`config.mk`:
```
export PLATFORM = ihp-sg13g2
export DESIGN_NAME = mem_ctrl_mem
export DESIGN_NICKNAME = d
export VERILOG_FILES = /design/src/rtl/mem_ctrl_mem.sv
export SDC_FILE = /design/constraint.sdc
export NUM_CORES = 1
export LEC_CHECK = 0
export ABC_AREA = 1
export BUFFER_PORTS_ARGS = -buffer_cell sg13g2_buf_2
export CORE_MARGIN = 24
export CORE_UTILIZATION = 27
export DETAILED_ROUTE_END_ITERATION = 7
export SLEW_MARGIN = 0
export SYNTH_ARGS = -nofsm -noshare
export SYNTH_HDL_FRONTEND = slang
export SYNTH_SLANG_ARGS = --single-unit
export TNS_END_PERCENT = 5
```
`constraint.sdc`:
```
create_clock -name clk -period 1.9 [get_ports clk]
set_input_delay 0.095 -clock clk [delete_from_list [all_inputs] [get_ports clk]]
set_output_delay 0.095 -clock clk [all_outputs]
set_load 0.01 [all_outputs]
```
`src/rtl/mem_ctrl_mem.sv`:
```
// mem_ctrl_mem: MEM-stage data-memory access controller.
// Decodes the active-low {MEM_RD, MEM_WR, w_h} bundle and runs one req/ack
// transaction per access on the data-memory bus. It stalls the pipeline until
// the access completes and returns load data to the WB mux.
//
// Optional feature macro: MEM_ALIGN_CHK_EN. When defined, misaligned accesses
// are rejected without a bus request and err_align pulses. When undefined,
// err_align stays 0.
//
// Ports:
//   clk, reset_n             clock (rising edge), async active-low reset
//   ctrl_MEM[2:0]            {MEM_RD_n, MEM_WR_n, w_h}; w_h 1=word 0=half
//   alu_res[31:0]            byte address
//   dato_wr[31:0]            store data
//   mem_req/we/be/addr/wdata bus request side (registered)
//   mem_rdata, mem_ack       bus response side
//   dato_rd[31:0]            registered load result
//   stall                    combinational pipeline freeze
//   err_timeout, err_align   one-cycle error pulses
module mem_ctrl_mem #(
  parameter int unsigned ADDR_W  = 10,
  parameter int unsigned TIMEOUT = 16
) (
  input  logic              clk,
  input  logic              reset_n,
  input  logic [2:0]        ctrl_MEM,
  input  logic [31:0]       alu_res,
  input  logic [31:0]       dato_wr,
  output logic              mem_req,
  output logic              mem_we,
  output logic [3:0]        mem_be,
  output logic [ADDR_W-1:0] mem_addr,
  output logic [31:0]       mem_wdata,
  input  logic [31:0]       mem_rdata,
  input  logic              mem_ack,
  output logic [31:0]       dato_rd,
  output logic              stall,
  output logic              err_timeout,
  output logic              err_align
);

  localparam int unsigned CNT_W = (TIMEOUT > 1) ? $clog2(TIMEOUT) : 1;
  localparam logic [CNT_W-1:0] CNT_LAST = CNT_W'((TIMEOUT == 0) ? 0 : TIMEOUT - 1);
  localparam bit TIMEOUT_EN = (TIMEOUT != 0);

  typedef enum logic [1:0] {
    IDLE = 2'd0,
    REQ  = 2'd1,
    DONE = 2'd2
  } state_e;

  state_e            state_q;
  logic              req_q;
  logic              we_q;
  logic [3:0]        be_q;
  logic [ADDR_W-1:0] addr_q;
  logic [31:0]       wdata_q;
  logic [31:0]       rd_q;
  logic              rd_pend_q;
  logic              err_to_q;
  logic              err_al_q;
  logic [CNT_W-1:0]  cnt_q;

  // Control decode; a simultaneous read and write performs only the read.
  logic rd_c, wr_c, word_c, cmd_c, misalign_c;
  logic [3:0]  be_d;
  logic [31:0] wdata_d;

  assign rd_c   = ~ctrl_MEM[2];
  assign wr_c   = ~ctrl_MEM[1];
  assign word_c = ctrl_MEM[0];
  assign cmd_c  = rd_c | wr_c;

`ifdef MEM_ALIGN_CHK_EN
  assign misalign_c = word_c ? (alu_res[1:0] != 2'b00) : alu_res[0];
  logic unused_c;
  assign unused_c = ^alu_res[31:ADDR_W+2];
`else
  assign misalign_c = 1'b0;
  logic unused_c;
  assign unused_c = ^{alu_res[31:ADDR_W+2], alu_res[0]};
`endif

  // Byte lanes and write-data positioning; halfwords select lane pair by addr[1].
  always_comb begin
    be_d    = 4'hF;
    wdata_d = dato_wr;
    if (!rd_c && !word_c) begin
      if (alu_res[1]) begin
        be_d    = 4'hC;
        wdata_d = {dato_wr[15:0], 16'h0000};
      end else begin
        be_d    = 4'h3;
        wdata_d = {16'h0000, dato_wr[15:0]};
      end
    end
  end

  // Transaction FSM with registered bus outputs.
  always_ff @(posedge clk or negedge reset_n) begin
    if (!reset_n) begin
      state_q   <= IDLE;
      req_q     <= 1'b0;
      we_q      <= 1'b0;
      be_q      <= 4'h0;
      addr_q    <= '0;
      wdata_q   <= 32'h0;
      rd_q      <= 32'h0;
      rd_pend_q <= 1'b0;
      err_to_q  <= 1'b0;
      err_al_q  <= 1'b0;
      cnt_q     <= '0;
    end else begin
      err_to_q <= 1'b0;
      err_al_q <= 1'b0;
      case (state_q)
        IDLE: begin
          if (cmd_c && misalign_c) begin
            err_al_q <= 1'b1;
            state_q  <= DONE;
          end else if (cmd_c) begin
            req_q     <= 1'b1;
            we_q      <= ~rd_c;
            be_q      <= be_d;
            addr_q    <= alu_res[ADDR_W+1:2];
            wdata_q   <= wdata_d;
            rd_pend_q <= rd_c;
            cnt_q     <= '0;
            state_q   <= REQ;
          end
        end
        REQ: begin
          if (mem_ack) begin
            if (rd_pend_q) rd_q <= mem_rdata;
            req_q   <= 1'b0;
            state_q <= DONE;
          end else if (TIMEOUT_EN && (cnt_q == CNT_LAST)) begin
            req_q    <= 1'b0;
            rd_q     <= 32'h0;
            err_to_q <= 1'b1;
            state_q  <= DONE;
          end else begin
            cnt_q <= cnt_q + CNT_W'(1);
          end
        end
        DONE: state_q <= IDLE;
        default: state_q <= IDLE;
      endcase
    end
  end

  // Reset gates stall so an aborted access releases the pipe immediately.
  assign stall = reset_n & (((state_q == IDLE) & cmd_c) | (state_q == REQ));

  assign mem_req     = req_q;
  assign mem_we      = we_q;
  assign mem_be      = be_q;
  assign mem_addr    = addr_q;
  assign mem_wdata   = wdata_q;
  assign dato_rd     = rd_q;
  assign err_timeout = err_to_q;
  assign err_align   = err_al_q;

endmodule

```
==> flow_summary.toml, run 1 <==
[hold_path]
hold_start = "ctrl_MEM[2]"
min_path_type = "input pin to flip-flop"
holdPathStages = 3

[logic_synthesis]
ys_seq_elements = 86
synthTopCellsByArea = "dfrbpq_1, nand2_1, o21ai_1"
syn-instance-count = 442
ys_types = 21
synth_top_area_share_pct = 59.1
synth_area_mm2 = 0.00713
synth_nets = 544
synth_area_leader_cell = "dfrbpq_1"
ys_warn_count = 1
ys_seq_area_share_pct = 59.1
synth.avg_cell_area_um2 = 16.1

[sta]
hold_slack_ns = 0.0202
setup_ws_ns = 0.583
slew_headroom_pct = 86.1
tns_ns = 0
setup_viol_count_final = 0
finalClockSkew_ns = 0.00317
fmax_mhz = 759
hold_viol = 0
post-route-period-util_pct = 69.3
worst_pin_slew_ns = 0.348
drv_fanout = 1
min_period_ns = 1.32
drv_slew = 0
rsz0062_at_grt = "no"

[die]
rows = 42
dieWidth_um = 210
core_area_mm2 = 0.0258
start_util_pct = 27.7
die_area_mm2 = 0.0443
io_pins = 185
tap_cells = 0
die_h_um = 210

[final_layout]
antennaDiodeCount = 0
drive_above_1_share_pct = 28.0
final_nets = 775
finish.instance_area_mm2 = 0.00999
area_delta_synth_final_pct = 40.2

[grt]
antenna_found_initial = 0
grt_max_degree = 17
grt_usage_pct = 5.66
grt_pass1_vias = 3806
grt_first_pass_wirelength_um = 27700
overflow = 0

[job]
cap_viol_max_count = 0

[drt]
drc = 0
drt_iter0_markers = 195
drt_wl_total_um = 18600
vias_per_cell = 5.36
wire_per_inst_um = 27.4
vias = 3648
drtPass1Iterations = 4
antenna_left = 0

[setup_path]
startpoint = "cnt_q[0]"
setup.worst_path.start_class = "flip-flop"
cp_max_fo = 8
cp_data_required_time_ns = 2.07
crit_type = "flip-flop to flip-flop"
arrival_ns = 1.49
rr_startpoint = "cnt_q[0]"
worst_setup_path_end_kind = "flip-flop"
timing.reg2reg.setup_slack_ns = 0.58
r2r_cells = 9

[outcome]
status = "complete, but fails checks"
violations = "max-fanout violations"

[power]
p_leak_nw = 1050
powerDensity_mw_per_mm2 = 763
max-vdd-ir-drop_mv = 12.4

[clock_network]
clk_pin_slew_ns = 0.03
clk_latency_ns = 0.29
tritoncts = "built"
cts_num_sinks = 86
cts_resized = 0
cts_buffer_depth = 2
ctsRootBufferMaster = "buf_8"
cts_setup_buffers = 0
cts_made_buffers = 17
htreeDepth = 4

[place]
io_buffer_count = 162
place_area_mm2 = 0.00873
gp_routability_congestion = 0.555
pre_cts_ws_ns = 0.573
dp_hpwl_um = 14800
final timing paths:
| check | to |
|---|---|
| min in group asynchronous | mem_wdata[26] |
| max in group asynchronous | mem_addr[1] |
| min reg2reg | dato_rd[11] |
| min | mem_we |
| max | dato_rd[26] |
| max reg2reg | dato_rd[26] |
repair_timing:
action                                  in CTS  in global routing
endpoints found under the hold margin       28                  0
endpoints found under the setup margin       0                  0
hold buffers                                28                  0
area by class of cell:
cell class | instances | area (um^2)
clock inverter | 10 | 54.4
multi-input combinational | 261 | 2300
clock buffer | 17 | 749
fill | 1633 | 15800
timing repair buffer | 245 | 2340
tie | 1 | 7.26
inverter | 61 | 334
sequential | 86 | 4210
layout by cell type, fill, tap and decap left out:
cell type / instances
nand3_1: 4
o21ai_1: 39
a21oi_1: 4
buf_8: 1
nor2_1: 6
buf_2: 168
nor2b_2: 1
inv_2: 1
nor2_2: 1
a22oi_1: 16
nand4_1: 32
mux2_1: 10
dlygate4sd3_1: 28
buf_16: 16
inv_1: 70
nand2b_1: 4
dfrbpq_1: 86
buf_1: 49
nand2_1: 138
a21o_1: 1
nand2_2: 3
nor2b_1: 2
tielo: 1
kinds of logic after synthesis:
logic type / Yosys count / synth area share (%)
compound gates: 60 / 8.09
simple gates: 191 / 21.6
mux: 10 / 2.55
other cells: 1 / 0.102
buf+inv: 94 / 8.53
flops: 86 / 59.1
synthesized netlist by cell type, drive strengths merged:
cell type / number
mux2: 10
a21oi: 4
nand4: 32
o21ai: 39
buf: 33
dfrbpq: 86
nor2: 7
inv: 61
tielo: 1
a22oi: 16
nand2b: 4
nand2: 141
a21o: 1
nand3: 4
nor2b: 3
per-layer routing:
| layer | vias up | global-route usage (%) | routed length (um) |
|---|---|---|---|
| Metal5 | - | 0 | 0 |
| Metal4 | 0 | 0.344 | 752 |
| Metal3 | 68 | 7.90 | 7320 |
| Metal2 | 1625 | 15.2 | 10600 |
| Metal1 | 1955 | - | - |
state kept, by name (all words and copies together), names as in the netlist:
signal,count
mem_req,1
state_q,2
mem_be,2
cnt_q,4
rd_pend_q,1
mem_we,1
mem_wdata,32
mem_addr,10
dato_rd,32
err_timeout,1
through the flow:
step | util, % | total power, mW | instances
after floorplan | - | 4.77 | 442
after global placement | 33.9 | 5.76 | 626
after detailed placement | 33.9 | 5.79 | 626
after CTS | 38.8 | 7.72 | 681
after global routing | 38.8 | 8.03 | 681
final | 38.8 | 7.63 | 681
power by group:
part	switching [mW]	internal, mW
Combinational	1.08	0.855
Clock	0.579	1.27
Sequential	0.260	3.58
worst max-delay path: stages, from the launching register on:
cell and delay [ns]:
dfrbpq_1 0.20, nand2_2 0.08, nor2b_2 0.08, nand2_2 0.08, nand2_2 0.10, buf_2 0.14, buf_1 0.17, buf_1 0.18
nand4_1 0.12, nand2_1 0.06
No activity file was read; power rests on OpenSTA's default activity.
==> inputs of run 2 (changes only) <==
Settings changed: ABC_AREA 1 to 0.
Clock period 1.9 ns to 1.37 ns, I/O delays scaled along.
==> flow_summary.toml, run 2 <==
[die]
rows = 42
tap_cells = 0
start_util_pct = 27.8
die_area_mm2 = 0.0447
dieWidth_um = 211
core_area_mm2 = 0.0259
die_h_um = 211
io_pins = 185

[sta]
post-route-period-util_pct = 84.4
tns_ns = 0
finalClockSkew_ns = 0.00452
min_period_ns = 1.16
setup_viol_count_final = 0
slew_headroom_pct = 83.2
drv_slew = 0
fmax_mhz = 865
rsz0062_at_grt = "no"
hold_viol = 0
drv_fanout = 1
worst_pin_slew_ns = 0.421

[grt]
grt_usage_pct = 6.21
overflow = 0
grt_pass1_vias = 4119
grt_first_pass_wirelength_um = 30800
antenna_found_initial = 0
grt_max_degree = 17

[power]
clockPowerShare_pct = 23.0
p_leak_nw = 1040
power_switching_mw = 3.00
powerDensity_mw_per_mm2 = 1050
power_mw = 11.2
p_sw_share_pct = 26.7
seq_power_share_pct = 48.3
max-vdd-ir-drop_mv = 8.63
p_int_mw = 8.22
power_frac_comb_pct = 28.7

[place]
dp_hpwl_um = 16000
gp_routability_congestion = 0.588
io_buffer_count = 162

[final_layout]
area_delta_synth_final_pct = 47.8
seqCellArea_mm2 = 0.00421
multi_input_area_mm2 = 0.00254
final_nets = 774
antennaDiodeCount = 0
drive_above_1_share_pct = 29.0
final_cell_mix = "buf_2, dfrbpq_1, dlygate4sd3_1, nand2_1, nand3_1"
final_common_cell = "buf_2"
fill_cells = 1560

[drt]
routed.top_layer = "Metal4"
wl_metal3_um = 9390
routedLengthmetal2_um = 11000
vias = 3940
drtPass1Iterations = 4
drt_iter0_markers = 199
wl_metal4_um = 404
drc = 0
drt_wl_total_um = 20800
wire_per_inst_um = 30.6
vias_per_cell = 5.79
antenna_left = 0

[setup_path]
rr_startpoint = "state_q[1]"
r2r_cells = 5
startpoint = "state_q[1]"
arrival_ns = 1.34
timing.reg2reg.setup_slack_ns = 0.21
timing.rr.end = "mem_wdata[15]"
cp_data_required_time_ns = 1.55
setup.worst_path.start_class = "flip-flop"
cp_max_fo = 6
crit_type = "flip-flop to flip-flop"
worst_setup_path_end_kind = "flip-flop"

[logic_synthesis]
synth_top_area_share_pct = 58.5
synth_nets = 512
syn-instance-count = 410
ys_types = 24
synth.avg_cell_area_um2 = 17.6
synth_commonest_cells = "dfrbpq_1, nand2_1, nand3_1"
ys_warn_count = 1
synthFlopType = "dfrbpq_1"
synth_area_leader_cell = "dfrbpq_1"
synth_area_mm2 = 0.00720
ys_seq_elements = 86
ys_seq_area_share_pct = 58.5
synthTopCellsByArea = "dfrbpq_1, nand3_1, nand2_1"
synth.most_common_cell = "dfrbpq_1"

[clock_network]
ctsRootBufferMaster = "buf_8"
cts_num_sinks = 86
tritoncts = "built"
cts_buffer_depth = 2
cts_made_buffers = 17
cts_resized = 0
clk_pin_slew_ns = 0.03
htreeDepth = 4
clk_latency_ns = 0.30
cts_setup_buffers = 0

[hold_path]
hold_end = "mem_wdata[26]"
hold_start = "dato_wr[26]"
min_path_type = "input pin to flip-flop"
holdPathStages = 4

[job]
cap_viol_max_count = 0

[outcome]
status = "complete, but fails checks"
violations = "max-fanout violations"
run 2: cell count changes after synthesis, moves of 6 or more:
cell,previous run,this run
a21o_1,1,18
nor3_1,0,6
buf_2,7,14
a21oi_1,4,20
nand2_1,138,52
inv_1,60,20
nand3_1,4,51
run 2: worst max path at each step:
stage	slack, ns	end
after floorplan	0.47	mem_addr[7]
after global placement	0.23	mem_wdata[29]
after detailed placement	0.21	mem_wdata[16]
after CTS	0.19	mem_wdata[15]
after global routing	0.09	mem_wdata[15]
final	0.21	mem_wdata[15]
run 2: per-layer routing:
metal | vias up | global-route usage, %
Metal5 | - | 0
Metal4 | 0 | 0
Metal3 | 77 | 9.99
Metal2 | 1816 | 15.4
Metal1 | 2047 | -
run 2: worst max-delay path, cell delays in order, from the launching register on:
cell and delay [ns]:
dfrbpq_1 0.20, or2_1 0.17, a221oi_1 0.30, buf_2 0.23
a22oi_1 0.09, inv_1 0.04
run 2: stage by stage:
stage / utilization [%] / instance area (um^2) / std cells / hold WS, ns / setup WS (ns)
detailed placement: 34.3 / 8880 / 594 / 0.257 / 0.210
global placement: 34.3 / 8880 / 594 / 0.251 / 0.227
CTS: 41.1 / 10600 / 680 / 0.00291 / 0.187
finish: 41.1 / 10600 / 680 / 0.0186 / 0.214
global route: 41.1 / 10600 / 680 / 0.00424 / 0.0893
floorplan: - / 7200 / 410 / 0.166 / 0.465
run 2: layout make-up:
type	instances	area share [%]
tie cells	1	0.0682
repair buffers	283	27.9
flip-flops and latches	86	39.6
clock buffers	17	7.04
multi-input cells	263	23.8
clock inverters	10	0.511
inverters	20	1.02
run 2: kinds of logic after synthesis:
logic type      Yosys count  synth area share, %
simple gates            161                 19.7
mux                      10                 2.52
flops                    86                 58.5
other cells               1                0.101
compound gates           92                 13.0
buf+inv                  60                 6.20
run 2: power groups by stage:
stage	sequential, mW	clock, mW	combinational, mW
after detailed placement	5.45	0	3.15
final	5.41	2.58	3.22
after global placement	5.40	0	3.06
after floorplan	5.54	0	1.42
after global routing	5.52	2.74	3.56
after CTS	5.43	2.64	3.26
run 2: timing repair:
item | CTS | global route
endpoints found under the hold margin | 60 | 0
endpoints found under the setup margin | 0 | 0
hold buffers | 59 | 0
==> inputs of run 3 (changes only) <==
Clock period 1.37 ns to 1.1 ns, I/O delays scaled along.
==> flow_summary.toml, run 3 (synthesis gave the netlist of run 2 again) <==
[sta]
min_period_ns = 1.03
worst_pin_slew_ns = 0.317
slew_headroom_pct = 87.3
rsz0062_at_grt = "yes"
drv_fanout = 1
setup_viol_count_final = 0
hold_slack_ns = 0.0149
finalClockSkew_ns = 0.00225
drv_slew = 0
hold_viol = 0
setup_ws_ns = 0.0676
post-route-period-util_pct = 93.9
fmax_mhz = 969

[outcome]
violations = "max-fanout violations"
status = "complete, but fails checks"

[clock_network]
ctsRootBufferMaster = "buf_8"
cts_buffer_depth = 2
tritoncts = "built"
clk_latency_ns = 0.29
cts_num_sinks = 86
cts_made_buffers = 17
clk_pin_slew_ns = 0.03
cts_setup_buffers = 0
htreeDepth = 4

[setup_path]
path_depth = 5
cp.buffers_inverters = 2
cp_cell_sequence = "or2_1, a221oi_1, buf_2, a22oi_1, inv_1"
crit_type = "flip-flop to flip-flop"
cpPeakStageDelay_ns = 0.23
setup.worst_path.start_class = "flip-flop"
cp_data_required_time_ns = 1.28
worst_setup_path_end_kind = "flip-flop"
arrival_ns = 1.21
critPathTopFamily = "compound AO/OA/AOI/OAI gates"
r2r_cells = 5
slowest_stage = "a221oi_1"
cp_max_fo = 8

[final_layout]
final_cell_mix = "buf_2, dfrbpq_1, dlygate4sd3_1, nand2_1, buf_1"
final_core_util_pct = 42.2
drive_above_1_share_pct = 29.8
antennaDiodeCount = 0
finish.instance_area_mm2 = 0.0109
final_common_cell = "buf_2"
area_delta_synth_final_pct = 51.8
fill_cells = 1537
final_nets = 798

[die]
start_util_pct = 27.8
die_area_mm2 = 0.0447
rows = 42
io_pins = 185
tap_cells = 0
die_h_um = 211
dieWidth_um = 211
core_area_mm2 = 0.0259

[drt]
wire_per_inst_um = 29.7
vias_per_cell = 5.80
vias = 4084
drt_iter0_markers = 182
wl_metal3_um = 9500
routedLengthmetal2_um = 11100
drtPass1Iterations = 4
wl_metal4_um = 357
antenna_left = 0
drc = 0
drt_wl_total_um = 20900

[job]
cap_viol_max_count = 0

[grt]
grt_pass1_vias = 4296
grt_first_pass_wirelength_um = 31600
antenna_found_initial = 0
grt_usage_pct = 6.31
overflow = 0
grt_max_degree = 17

[hold_path]
holdPathStages = 4
min_path_type = "input pin to flip-flop"

[place]
gp_routability_congestion = 0.581
place_area_mm2 = 0.00898
dp_hpwl_um = 16100
io_buffer_count = 162
pre_cts_ws_ns = 0.00513

[power]
powerDensity_mw_per_mm2 = 1290
max-vdd-ir-drop_mv = 12.5
p_leak_nw = 1030
-- run 3: through the flow --
stage,std cells,setup TNS (ns),power (mW)
after detailed placement,609,0,10.7
after floorplan,410,0,8.66
after CTS,704,0,14.2
after global placement,608,0,10.6
after global routing,704,-0.131,14.9
final,704,0,14.1
-- run 3: timing repair --
item,CTS,global route
endpoints found under the setup margin,0,65
hold endpoints to repair,69,0
hold buffers,68,0
gates resized for setup,0,14
-- run 3: worst min-delay path, stage by stage --
cell,delay (ns)
buf_2,0.09
nor2_1,0.05
nor2_1,0.05
nor2_1,0.03
-- run 3: where the power goes --
group	total [mW]	internal (mW)	switching [mW]
Combinational	4.18	1.96	2.21
Clock	3.19	2.20	0.990
Sequential	6.72	6.15	0.572
Total	14.1	10.3	3.78
-- run 3: final timing paths --
check,from,to,slack [ns]
worst min register to register,mem_req,mem_req,0.30
min in group asynchronous,reset_n,dato_rd[6],0.36
worst max register to register,state_q[1],mem_wdata[1],0.07
worst max-delay path,state_q[1],mem_wdata[1],0.07
max in group asynchronous,reset_n,err_timeout,0.14
worst min-delay path,ctrl_MEM[1],mem_we,0.01
-- run 3: layout make-up --
| type | count | area [um^2] | share of cell area [%] |
|---|---|---|---|
| sequential | 86 | 4210 | 38.5 |
| timing repair buffer | 307 | 3240 | 29.6 |
| multi-input combinational | 263 | 2560 | 23.4 |
| clock buffer | 17 | 749 | 6.85 |
| inverter | 20 | 109 | 0.996 |
| clock inverter | 10 | 54.4 | 0.498 |
| tie | 1 | 7.26 | 0.0664 |
-- run 3: per-layer routing --
| layer | share of wire (%) | GRT usage [%] | vias to the layer above |
|---|---|---|---|
| Metal4 | 1.7 | 0.0977 | 0 |
| Metal2 | 53 | 15.4 | 1910 |
| Metal3 | 45 | 10.3 | 78 |
| Metal5 | 0 | 0 | - |
| Metal1 | - | - | 2096 |
